File: src/rtl/uart_ram_loader.sv
// Serial program loader: receives a framed 8N1 image and writes it into the
// 16-byte program RAM over the shared system bus while holding the CPU.
module uart_ram_loader #(
  parameter int          CLKS_PER_BIT = 8,
  parameter logic [7:0]  SYNC_BYTE    = 8'hA5
) (
  input  logic       clk,
  input  logic       rst,
  input  logic       rx,
  output logic [7:0] bus_out,
  output logic       bus_oe,
  output logic       mar_wr,
  output logic       ram_wr,
  output logic       cpu_hold,
  output logic       cpu_rst_req,
  output logic       busy,
  output logic       done,
  output logic       err
);

  localparam int CNT_W = $clog2(CLKS_PER_BIT);
  localparam logic [CNT_W-1:0] BIT_LAST  = CNT_W'(CLKS_PER_BIT - 1);
  localparam logic [CNT_W-1:0] HALF_LAST = CNT_W'(CLKS_PER_BIT / 2 - 1);

  typedef enum logic [1:0] {RX_IDLE, RX_START, RX_BITS, RX_STOP} rx_state_t;
  typedef enum logic [2:0] {HUNT, LEN, DATA, WR_ADDR, WR_DATA, CSUM, FINISH} fr_state_t;

  // rx_prev is one stage behind rx_s so a falling edge can be detected.
  logic rx_meta, rx_s, rx_prev;

  // NOTE: sequential state is assigned with <= so every flop samples pre-edge values.
  always_ff @(posedge clk or posedge rst) begin
    if (rst) begin
      rx_meta <= 1'b1;
      rx_s    <= 1'b1;
      rx_prev <= 1'b1;
    end else begin
      rx_meta <= rx;
      rx_s    <= rx_meta;
      rx_prev <= rx_s;
    end
  end

  rx_state_t        rx_state, rx_state_n;
  logic [CNT_W-1:0] rx_cnt, rx_cnt_n;
  logic [2:0]       rx_bit, rx_bit_n;
  logic [7:0]       rx_shift, rx_shift_n;
  logic             byte_valid, byte_valid_n;
  logic             frame_err, frame_err_n;
  logic [7:0]       byte_data;

  assign byte_data = rx_shift;

  always_ff @(posedge clk or posedge rst) begin
    if (rst) begin
      rx_state   <= RX_IDLE;
      rx_cnt     <= '0;
      rx_bit     <= '0;
      rx_shift   <= '0;
      byte_valid <= 1'b0;
      frame_err  <= 1'b0;
    end else begin
      rx_state   <= rx_state_n;
      rx_cnt     <= rx_cnt_n;
      rx_bit     <= rx_bit_n;
      rx_shift   <= rx_shift_n;
      byte_valid <= byte_valid_n;
      frame_err  <= frame_err_n;
    end
  end

  // NOTE: every always_comb output gets a default first, so no path can infer a latch.
  always_comb begin
    rx_state_n   = rx_state;
    rx_cnt_n     = rx_cnt;
    rx_bit_n     = rx_bit;
    rx_shift_n   = rx_shift;
    byte_valid_n = 1'b0;
    frame_err_n  = 1'b0;
    case (rx_state)
      RX_IDLE: begin
        if (rx_prev && !rx_s) begin
          rx_state_n = RX_START;
          rx_cnt_n   = '0;
        end
      end
      RX_START: begin
        if (rx_cnt == HALF_LAST) begin
          rx_cnt_n   = '0;
          rx_bit_n   = '0;
          rx_state_n = rx_s ? RX_IDLE : RX_BITS;
        end else begin
          rx_cnt_n = rx_cnt + 1'b1;
        end
      end
      RX_BITS: begin
        if (rx_cnt == BIT_LAST) begin
          rx_cnt_n   = '0;
          rx_shift_n = {rx_s, rx_shift[7:1]};
          rx_bit_n   = rx_bit + 1'b1;
          if (rx_bit == 3'd7) rx_state_n = RX_STOP;
        end else begin
          rx_cnt_n = rx_cnt + 1'b1;
        end
      end
      RX_STOP: begin
        if (rx_cnt == BIT_LAST) begin
          rx_cnt_n     = '0;
          rx_state_n   = RX_IDLE;
          byte_valid_n = rx_s;
          frame_err_n  = !rx_s;
        end else begin
          rx_cnt_n = rx_cnt + 1'b1;
        end
      end
      default: rx_state_n = RX_IDLE;
    endcase
  end

  fr_state_t  state, state_n;
  logic [3:0] addr, addr_n;
  logic [4:0] remaining, remaining_n;
  logic [7:0] sum, sum_n;
  logic [7:0] latch, latch_n;
  logic       done_n, err_n;

  always_ff @(posedge clk or posedge rst) begin
    if (rst) begin
      state     <= HUNT;
      addr      <= '0;
      remaining <= '0;
      sum       <= '0;
      latch     <= '0;
      done      <= 1'b0;
      err       <= 1'b0;
    end else begin
      state     <= state_n;
      addr      <= addr_n;
      remaining <= remaining_n;
      sum       <= sum_n;
      latch     <= latch_n;
      done      <= done_n;
      err       <= err_n;
    end
  end

  // The CPU is held for exactly the in-frame states; FINISH already releases it.
  assign busy     = state inside {LEN, DATA, WR_ADDR, WR_DATA, CSUM};
  assign cpu_hold = busy;

  always_comb begin
    state_n     = state;
    addr_n      = addr;
    remaining_n = remaining;
    sum_n       = sum;
    latch_n     = latch;
    done_n      = done;
    err_n       = err;
    bus_out     = 8'h00;
    bus_oe      = 1'b0;
    mar_wr      = 1'b0;
    ram_wr      = 1'b0;
    cpu_rst_req = 1'b0;
    case (state)
      HUNT: begin
        if (byte_valid && byte_data == SYNC_BYTE) begin
          state_n = LEN;
          done_n  = 1'b0;
          err_n   = 1'b0;
          addr_n  = '0;
          sum_n   = '0;
        end
      end
      LEN: begin
        if (byte_valid) begin
          if (byte_data != 8'd0 && byte_data <= 8'd16) begin
            remaining_n = byte_data[4:0];
            state_n     = DATA;
          end else begin
            err_n   = 1'b1;
            state_n = HUNT;
          end
        end
      end
      DATA: begin
        if (byte_valid) begin
          latch_n = byte_data;
          sum_n   = sum + byte_data;
          state_n = WR_ADDR;
        end
      end
      WR_ADDR: begin
        bus_oe  = 1'b1;
        bus_out = {4'b0000, addr};
        mar_wr  = 1'b1;
        state_n = WR_DATA;
      end
      WR_DATA: begin
        bus_oe      = 1'b1;
        bus_out     = latch;
        ram_wr      = 1'b1;
        addr_n      = addr + 1'b1;
        remaining_n = remaining - 1'b1;
        state_n     = (remaining == 5'd1) ? CSUM : DATA;
      end
      CSUM: begin
        if (byte_valid) begin
          done_n  = (byte_data == sum);
          err_n   = (byte_data != sum);
          state_n = FINISH;
        end
      end
      FINISH: begin
        cpu_rst_req = done;
        state_n     = HUNT;
      end
      default: state_n = HUNT;
    endcase
    if (frame_err && state != HUNT) begin
      err_n   = 1'b1;
      state_n = HUNT;
    end
  end

endmodule

File: config.mk
export PLATFORM = ihp-sg13g2
export DESIGN_NAME = uart_ram_loader
export DESIGN_NICKNAME = d
export VERILOG_FILES = /design/src/rtl/uart_ram_loader.sv
export SDC_FILE = /design/constraint.sdc
export NUM_CORES = 1
export LEC_CHECK = 0
export BUFFER_PORTS_ARGS = -buffer_cell sg13g2_buf_1
export CAP_MARGIN = 10
export CELL_PAD_IN_SITES_DETAIL_PLACEMENT = 0
export CELL_PAD_IN_SITES_GLOBAL_PLACEMENT = 1
export CORE_MARGIN = 22
export CORE_UTILIZATION = 49
export CTS_CLUSTER_DIAMETER = 40
export DETAILED_ROUTE_END_ITERATION = 10
export PLACE_DENSITY = 0.8
export SKIP_LAST_GASP = 1
export SLEW_MARGIN = 20
export SYNTH_ARGS = -nofsm -noshare
export SYNTH_HDL_FRONTEND = slang
export SYNTH_SLANG_ARGS = --single-unit
File: constraint.sdc
create_clock -name clk -period 1.95 [get_ports clk]
set_input_delay 0.39 -clock clk [delete_from_list [all_inputs] [get_ports clk]]
set_output_delay 0.39 -clock clk [all_outputs]
set_load 0.02 [all_outputs]
==> impl_results.md, run 1 <==
* Status: completed
* Worst path bufs/invs at 3
* Synth area leader: dfrbpq_1
* PD cells at approximately 400 mW/mm^2
* Top FF cell, synth: dfrbpq_1
* Layout Nets at between 300 and 400
* Worst R2R Setup Slack at around 0.4 ns
* Vias at about 2400
* Clk Latency, worst-skew pair at about 0.24 ns
* Critical-path maximum fanout at 8
* WL final at about 9100 um
* Path type of the worst setup path: register to primary output
* Area Growth Syn to Fin at 5.34%
* Tot GR Track Use at between 5 and 6%
* Fin cells at ~380
* Crit. End Element: primary output
* Clock Sinks at a little over 50
* CTS tree: done
* GP Congestion at 0.473
* Reg2reg start: byte_data[0]
* Antenna Violating Nets Remaining at 0
* Worst setup SP type: register
* Total grt overflow at 0
* Ratio of cells with drive above 1 in the final layout at 5.29%
* Cell variety after synth at 35
* Top-Level Pins at 19
* Largest net degree at the start of global routing at 9
* Setup crit end: bus_out[2]
* Worst path top cell family by delay: buffers and inverters
* DR DRC count at 0
* Placed inst area at 0.00543 sq mm
* XOR/XNOR Fraction of Synth Area at under 10%
* Initial Util at roughly 50%
* Crit. Startpoint: state[2]
* Clk root buf: buf_4
* I/O Buffers at 18
* Setup violators final at 0
* Synth area leaders: dfrbpq_1 (47%), o21ai_1 (6.5%), nand2_1 (4.9%)
* Minimum clock period after layout at roughly 1.6 ns
* Hold/Removal Path Class: register to register
* CORE AREA at 0.0106 sq mm
* CTS Hold Bufs at 0
* Wire length of the first global-routing pass at 14700 um
* Max Fclk at roughly 0.61 GHz
* Hpwl dp at 6940 um
* Mapped Cells at 335
* # diodes at 0
* Post-Place Cells at 364
* Worst path max stage delay at around 0.30 ns
* Vias in the first global route at ~2400
* Final Slew Violations at 0
* Max VDD drop at 0.00281 V
* Critical Path AT at approximately 1.3 ns
* Register area share after synthesis at between 40 and 50%
* Unrepaired setup endpoints after global routing: no
* Die height at about 150 um
* Die width at about 150 um
* Worst slew pin tran at about 0.34 ns
* Largest family of logic cells by synthesized area: simple AND/OR/NAND/NOR gates
* Clock Path Buffers at 2
* WP depth at 5
* Vias per cell at approximately 6.5
* Final worst-path cycle share at between 80% and 90%
* Total setup buffers inserted after CTS at 0
* Leakage at around 330 nW
* TAP cells at 0
* CP Cell Sequence: buf_1 -> nor3_1 -> a22oi_1 -> inv_1 -> buf_1
* Synth Net Count at 338
* R2r worst-path depth at 9
* Slowest cell on crit path: nor3_1
* Area fraction in compound gates after synthesis at 14.9%
* DIE AREA at between 0.02 and 0.025 sq mm
* Worst R2R End: sum[7]
* Core Rows at 27
* Netlist Area Pre-Place at ~0.0053 sq mm
* DRT iter0 DRCs at 150
* Initial antenna violation count at 0
* Simple-Gate Fraction of Synth Area at between 20 and 25%
* Yosys top cell area share at ~47%
* Setup TNS at 0 ns
* Syn avg cell area at 15.8 sq um
* Cts bufs inserted at 9
* Synth Register Bits at 51
* Most frequent cells in the layout: dfrbpq_1 (51), buf_1 (43), o21ai_1 (38)
* Most frequent CP cell: buf_1
* CTS-repair resized insts at 0
* Worst slew margin at 86.4%
* Hold Violations, Final at 0
* Worst Path Required at 1.56 ns
* Design area at ~0.0056 sq mm
* Clk_skew at roughly 0.014 ns
* Drt first pass iters at 4
* Yosys warning total at 1
* Routed WL per cell at roughly 24 um
* Htree depth at 3
* Commonest non-fill, non-tap cell in the layout: dfrbpq_1
* Max-fanout violation count at 0
* CTS clk-pin slew, worst paths at approximately 0.050 ns
* Mux contribution to synthesized area at 4.83%
* # Max-Cap Violations at 0
==> area by class of cell <==
class	count	area (sq um)
repair buffers	45	330
fillers	621	5000
clock buffers	9	131
multi-input cells	247	2480
flip-flops and latches	51	2500
inverters	21	116
clock inverters	5	27.2
==> worst min-delay path by stage <==
stage | start | endpoint | slack (ns) | depth (start not counted)
finish | rx_meta | rx_s | 0.20 | 0
global route | rx_meta | rx_s | 0.20 | 0
CTS | rx_meta | rx_s | 0.20 | 0
detailed placement | rx_meta | rx_s | 0.18 | 0
global placement | rx_meta | rx_s | 0.19 | 0
floorplan | rx_meta | rx_s | 0.18 | 0
==> per-stage QoR <==
step                hold slack, ns  util, %  power, mW  setup slack [ns]
finish                       0.198     52.8       2.22             0.310
detailed placement           0.184     51.3       1.83             0.473
floorplan                    0.184        -       1.77             0.456
global route                 0.202     52.8       2.30             0.139
global placement             0.191     51.3       1.82             0.510
CTS                          0.198     52.8       2.23             0.281
==> cells in the mapped netlist (3+ instances only) <==
library cell,count
and2_1,8
xor2_1,5
nand2b_1,6
nand3b_1,5
nor2_2,3
buf_4,3
a21o_1,4
buf_8,4
nand3_1,11
nor2_1,27
buf_1,8
nor4_1,3
xnor2_1,10
or2_1,9
a21oi_1,19
nand2_1,36
nand4_1,6
mux2_1,13
inv_1,20
a221oi_1,3
o21ai_1,38
dfrbpq_1,51
a22oi_1,15
nor3_1,14
==> cell families after synthesis <==
| kind of cell | after synthesis |
|---|---|
| AND/OR/NAND/NOR | 138 |
| AO/OA/AOI/OAI | 80 |
| flip-flops | 51 |
| buffers and inverters | 37 |
| XOR/XNOR | 15 |
| multiplexers | 14 |
==> where the power goes <==
group	switching [mW]	total, mW	internal [mW]
combinational	0.133	0.229	0.0961
clock	0.240	0.418	0.178
sequential	0.0621	1.57	1.51
==> sequential cells by signal, indices dropped and copies added, names as in the netlist <==
signal	count
state	3
byte_valid	1
rx_cnt	3
rx_prev	1
done	1
byte_data	8
frame_err	1
rx_bit	3
remaining	5
latch	8
addr	4
rx_meta	1
err	1
rx_s	1
rx_state	2
sum	8
==> routing by layer <==
metal	vias to the layer above	global-route usage, %	wire length, um
Metal1	1281	-	-
Metal2	1103	14.9	4720
Metal3	58	9.28	4140
Metal4	0	0	257
Metal5	-	0	0
No activity file was read; power rests on OpenSTA's default activity.
==> run 2: changes to the inputs <==
--- a/config.mk
+++ b/config.mk
@@ -5,15 +5,16 @@
 export SDC_FILE = /design/constraint.sdc
 export NUM_CORES = 1
 export LEC_CHECK = 0
+export ABC_AREA = 1
 export BUFFER_PORTS_ARGS = -buffer_cell sg13g2_buf_1
 export CAP_MARGIN = 10
 export CELL_PAD_IN_SITES_DETAIL_PLACEMENT = 0
 export CELL_PAD_IN_SITES_GLOBAL_PLACEMENT = 1
 export CORE_MARGIN = 22
-export CORE_UTILIZATION = 49
+export CORE_UTILIZATION = 47
 export CTS_CLUSTER_DIAMETER = 40
 export DETAILED_ROUTE_END_ITERATION = 10
-export PLACE_DENSITY = 0.8
+export PLACE_DENSITY = 0.79
 export SKIP_LAST_GASP = 1
 export SLEW_MARGIN = 20
 export SYNTH_ARGS = -nofsm -noshare
==> constraint.sdc (replaced) <==
create_clock -name clk -period 1.6 [get_ports clk]
set_input_delay 0.32 -clock clk [delete_from_list [all_inputs] [get_ports clk]]
set_output_delay 0.32 -clock clk [all_outputs]
set_load 0.02 [all_outputs]
==> run 2 against run 1 <==
  * Sequential share of layout area rose by 2.9 points
  * Largest power group unchanged
  * Utilization fell by 0.099 points
  * Critical path depth did not move
  * Final area fell by 6.1%
  * Critical path type unchanged
  * Via count fell by 9.0%
  * Critical endpoint is now bus_out[0]
==> impl_results.md, run 2 <==
* Worst path top cell family by delay: buffers and inverters
* GP Congestion at 0.510 (+7.8%)
* Crit. End Element: primary output
* Final Slew Violations at 0 (unchanged)
* Max-fanout violation count at 0 (unchanged)
* Synth area leaders: dfrbpq_1 (52%), nand2_1 (8.7%), o21ai_1 (8.3%)
* Worst R2R Setup Slack at 0.24 ns (-0.17 ns)
* Worst path max stage delay at 0.22 ns (-0.08 ns)
* CORE AREA at 0.00995 sq mm (-5.9%)
* Layout Nets at 376 (-0.53%)
* Worst slew pin tran at 0.249 ns (-0.0921 ns)
* Largest net degree at the start of global routing at 9 (unchanged)
* Vias in the first global route at 2262 (-4.6%)
* Most frequent cells in the layout: nand2_1 (57), inv_1 (51), dfrbpq_1 (51)
* Cts bufs inserted at 9 (unchanged)
* Setup violators final at 0 (unchanged)
* Metal4 usage at 0% (unchanged)
* Metal4 WL at 147 um (-43%)
* Worst Path Required at 1.28 ns (-0.28 ns)
* Reg2reg start: byte_data[5]
* Minimum clock period after layout at approximately 1.5 ns
* Unrepaired setup endpoints after global routing: no
* Cell variety after synth at 27 (-23%)
* CP Cell Sequence: nor2_1 -> nand2_2 -> buf_2 -> o21ai_1 -> buf_1
* Wire length of the first global-routing pass at 13300 um (-9.5%)
* Die height at 145 um (-1.7%)
* Worst slew margin at 90.1% (+3.7 points)
* CTS Hold Bufs at 0 (unchanged)
* WL final at 8100 um (-11%)
* # Max-Cap Violations at 0 (unchanged)
* Total grt overflow at 0 (unchanged)
* R2r worst-path depth at 7 (-2)
* Drt first pass iters at 4 (unchanged)
* DIE AREA at 0.0211 sq mm (-3.4%)
* WL Metal3 at 3690 um (-11%)
* Hold/Removal Path Class: input port to register
* Critical-path maximum fanout at 8 (unchanged)
* Slowest cell on crit path: dfrbpq_1
* Synth area leader: dfrbpq_1
* Top FF cell, synth: dfrbpq_1
* I/O Buffers at 18 (unchanged)
* Clock Path Buffers at 2 (unchanged)
* Worst setup SP type: register
* Die width at 145 um (-1.7%)
* Top-Level Pins at 19 (unchanged)
* Max Fclk at 0.675 GHz
* Final worst-path cycle share at 92.6%
* Commonest non-fill, non-tap cell in the layout: nand2_1
* Leakage at 310 nW (-6.0%)
* Core Rows at 26 (-3.7%)
* Antenna Violating Nets Remaining at 0 (unchanged)
* Syn avg cell area at 14.7 sq um (-7.1%)
* WHS Endpoint: rx_meta
* Clock Sinks at 51 (unchanged)
* CTS tree: done
* Max VDD drop at 0.00498 V (+77%)
* Final design utilization at 52.7% (-0.099 points)
* Largest regs: byte_data (8), latch (8), sum (8)
* Post-synth top cells: nand2_1 (58), dfrbpq_1 (51), inv_1 (46), o21ai_1 (44), nor2_1 (27)
* DR DRC count at 0 (unchanged)
* TAP cells at 0 (unchanged)
* Min-delay src: rx
* Hold Path Depth at 2 (+2)
* Critical Path AT at 1.16 ns (-0.09 ns)
* Initial antenna violation count at 0 (unchanged)
* Synth Register Bits at 51 (unchanged)
* Yosys warning total at 1 (unchanged)
* Hold Violations, Final at 0 (unchanged)
* Htree depth at 3 (unchanged)
* Initial Util at 48.6% (-1.5 points)
* Vias per cell at 5.91 (-8.6%)
* Area Growth Syn to Fin at 8.41%
* Setup TNS at 0 ns (unchanged)
* # diodes at 0 (unchanged)
* Yosys top cell area share at 51.7% (+4.5 points)
* Crit. Startpoint: state[0]
* GR peak layer: Metal2
* Worst R2R End: done
* Most common cell in the netlist: nand2_1
* Worst path bufs/invs at 2 (-1)
* Ratio of cells with drive above 1 in the final layout at 9.57% (+4.3 points)
* Clk root buf: buf_4
* Clk_skew at 0.00673 ns (-0.00751 ns)
* Netlist Area Pre-Place at 0.00484 sq mm (-8.8%)
* CTS clk-pin slew, worst paths at 0.05 ns (about the same)
* Register area share after synthesis at 51.7% (+4.5 points)
* PD cells at 592 mW/mm^2 (+49%)
* Synth Net Count at 332 (-1.8%)
* Metal3 Use GR at 9.00% (-0.29 points)
* Clk Latency, worst-skew pair at 0.24 ns (about the same)
* Tot GR Track Use at 5.45% (-0.43 points)
* DRT iter0 DRCs at 113 (-25%)
* Status: completed
* WL Metal2 at 4260 um (-9.7%)
* Fill cell count at 607 (-2.3%)
* Hpwl dp at 6290 um (-9.4%)
* Path type of the worst setup path: register to primary output
* Vias at 2221 (-9.0%)
* Grt Metal2 use at 13.3% (-1.6 points)
* Routed WL per cell at 21.5 um (-11%)
* Mapped Cells at 329 (-1.8%)
==> run 2: changes by cell type in the layout (fill, tap and decap cells not counted), sizes merged, moves of 4 or more <==
cell	delta
inv	+32
nand2	+32
mux2	-14
or2	-11
a22oi	-10
and2	-7
buf	-7
o21ai	+6
nor2b	+5
nor3	-5
xnor2	-4
==> run 2: worst max path at each step <==
stage | endpoint | depth (start not counted)
final | bus_out[0] | 5
after global placement | sum[0] | 7
after CTS | bus_out[0] | 5
after detailed placement | sum[7] | 7
after floorplan | addr[0] | 1
after global routing | bus_out[0] | 5
==> run 2: layout make-up <==
type | count | area (sq um) | share of cell area [%]
repair buffers | 38 | 281 | 5.37
clock buffers | 9 | 131 | 2.49
flip-flops and latches | 51 | 2500 | 47.7
clock inverters | 5 | 27.2 | 0.519
multi-input cells | 220 | 2000 | 38.2
inverters | 53 | 301 | 5.75
==> run 2: kinds of logic (layout without fill, tap and decap cells) <==
kind of cell           Yosys count  after routing  share of synthesized area, %
AO/OA/AOI/OAI                   70             70                          13.7
XOR/XNOR                        11             11                          3.30
buffers and inverters           58            105                          7.13
flip-flops                      51             51                          51.7
AND/OR/NAND/NOR                139            139                          24.2
==> run 2: per-stage QoR <==
| step | instances | power [mW] | worst slack, ns | cell area (sq um) | hold WS, ns |
|---|---|---|---|---|---|
| 2_1_floorplan | 329 | 2.48 | 0.180 | 4840 | 0.184 |
| 3_3_place_gp | 362 | 2.62 | 0.228 | 5070 | 0.184 |
| 3_5_place_dp | 362 | 2.63 | 0.214 | 5070 | 0.186 |
| 4_1_cts | 376 | 3.12 | 0.0289 | 5230 | 0.177 |
| 5_1_grt | 376 | 3.25 | 0.00144 | 5240 | 0.163 |
| 6_report | 376 | 3.11 | 0.119 | 5240 | 0.188 |
==> run 2: what timing repair did <==
item,CTS,global route
gates resized for setup,0,2
setup buffers,0,0
setup endpoints to repair,0,9
==> run 2: per-layer routing <==
metal | part of all wire [%] | vias up
Metal5 | 0 | -
Metal4 | 1.8 | 0
Metal1 | - | 1201
Metal3 | 46 | 36
Metal2 | 53 | 984
==> run 2: power by group <==
group | switching (mW) | internal, mW
Sequential | 0.135 | 1.97
Clock | 0.282 | 0.217
Combinational | 0.315 | 0.189
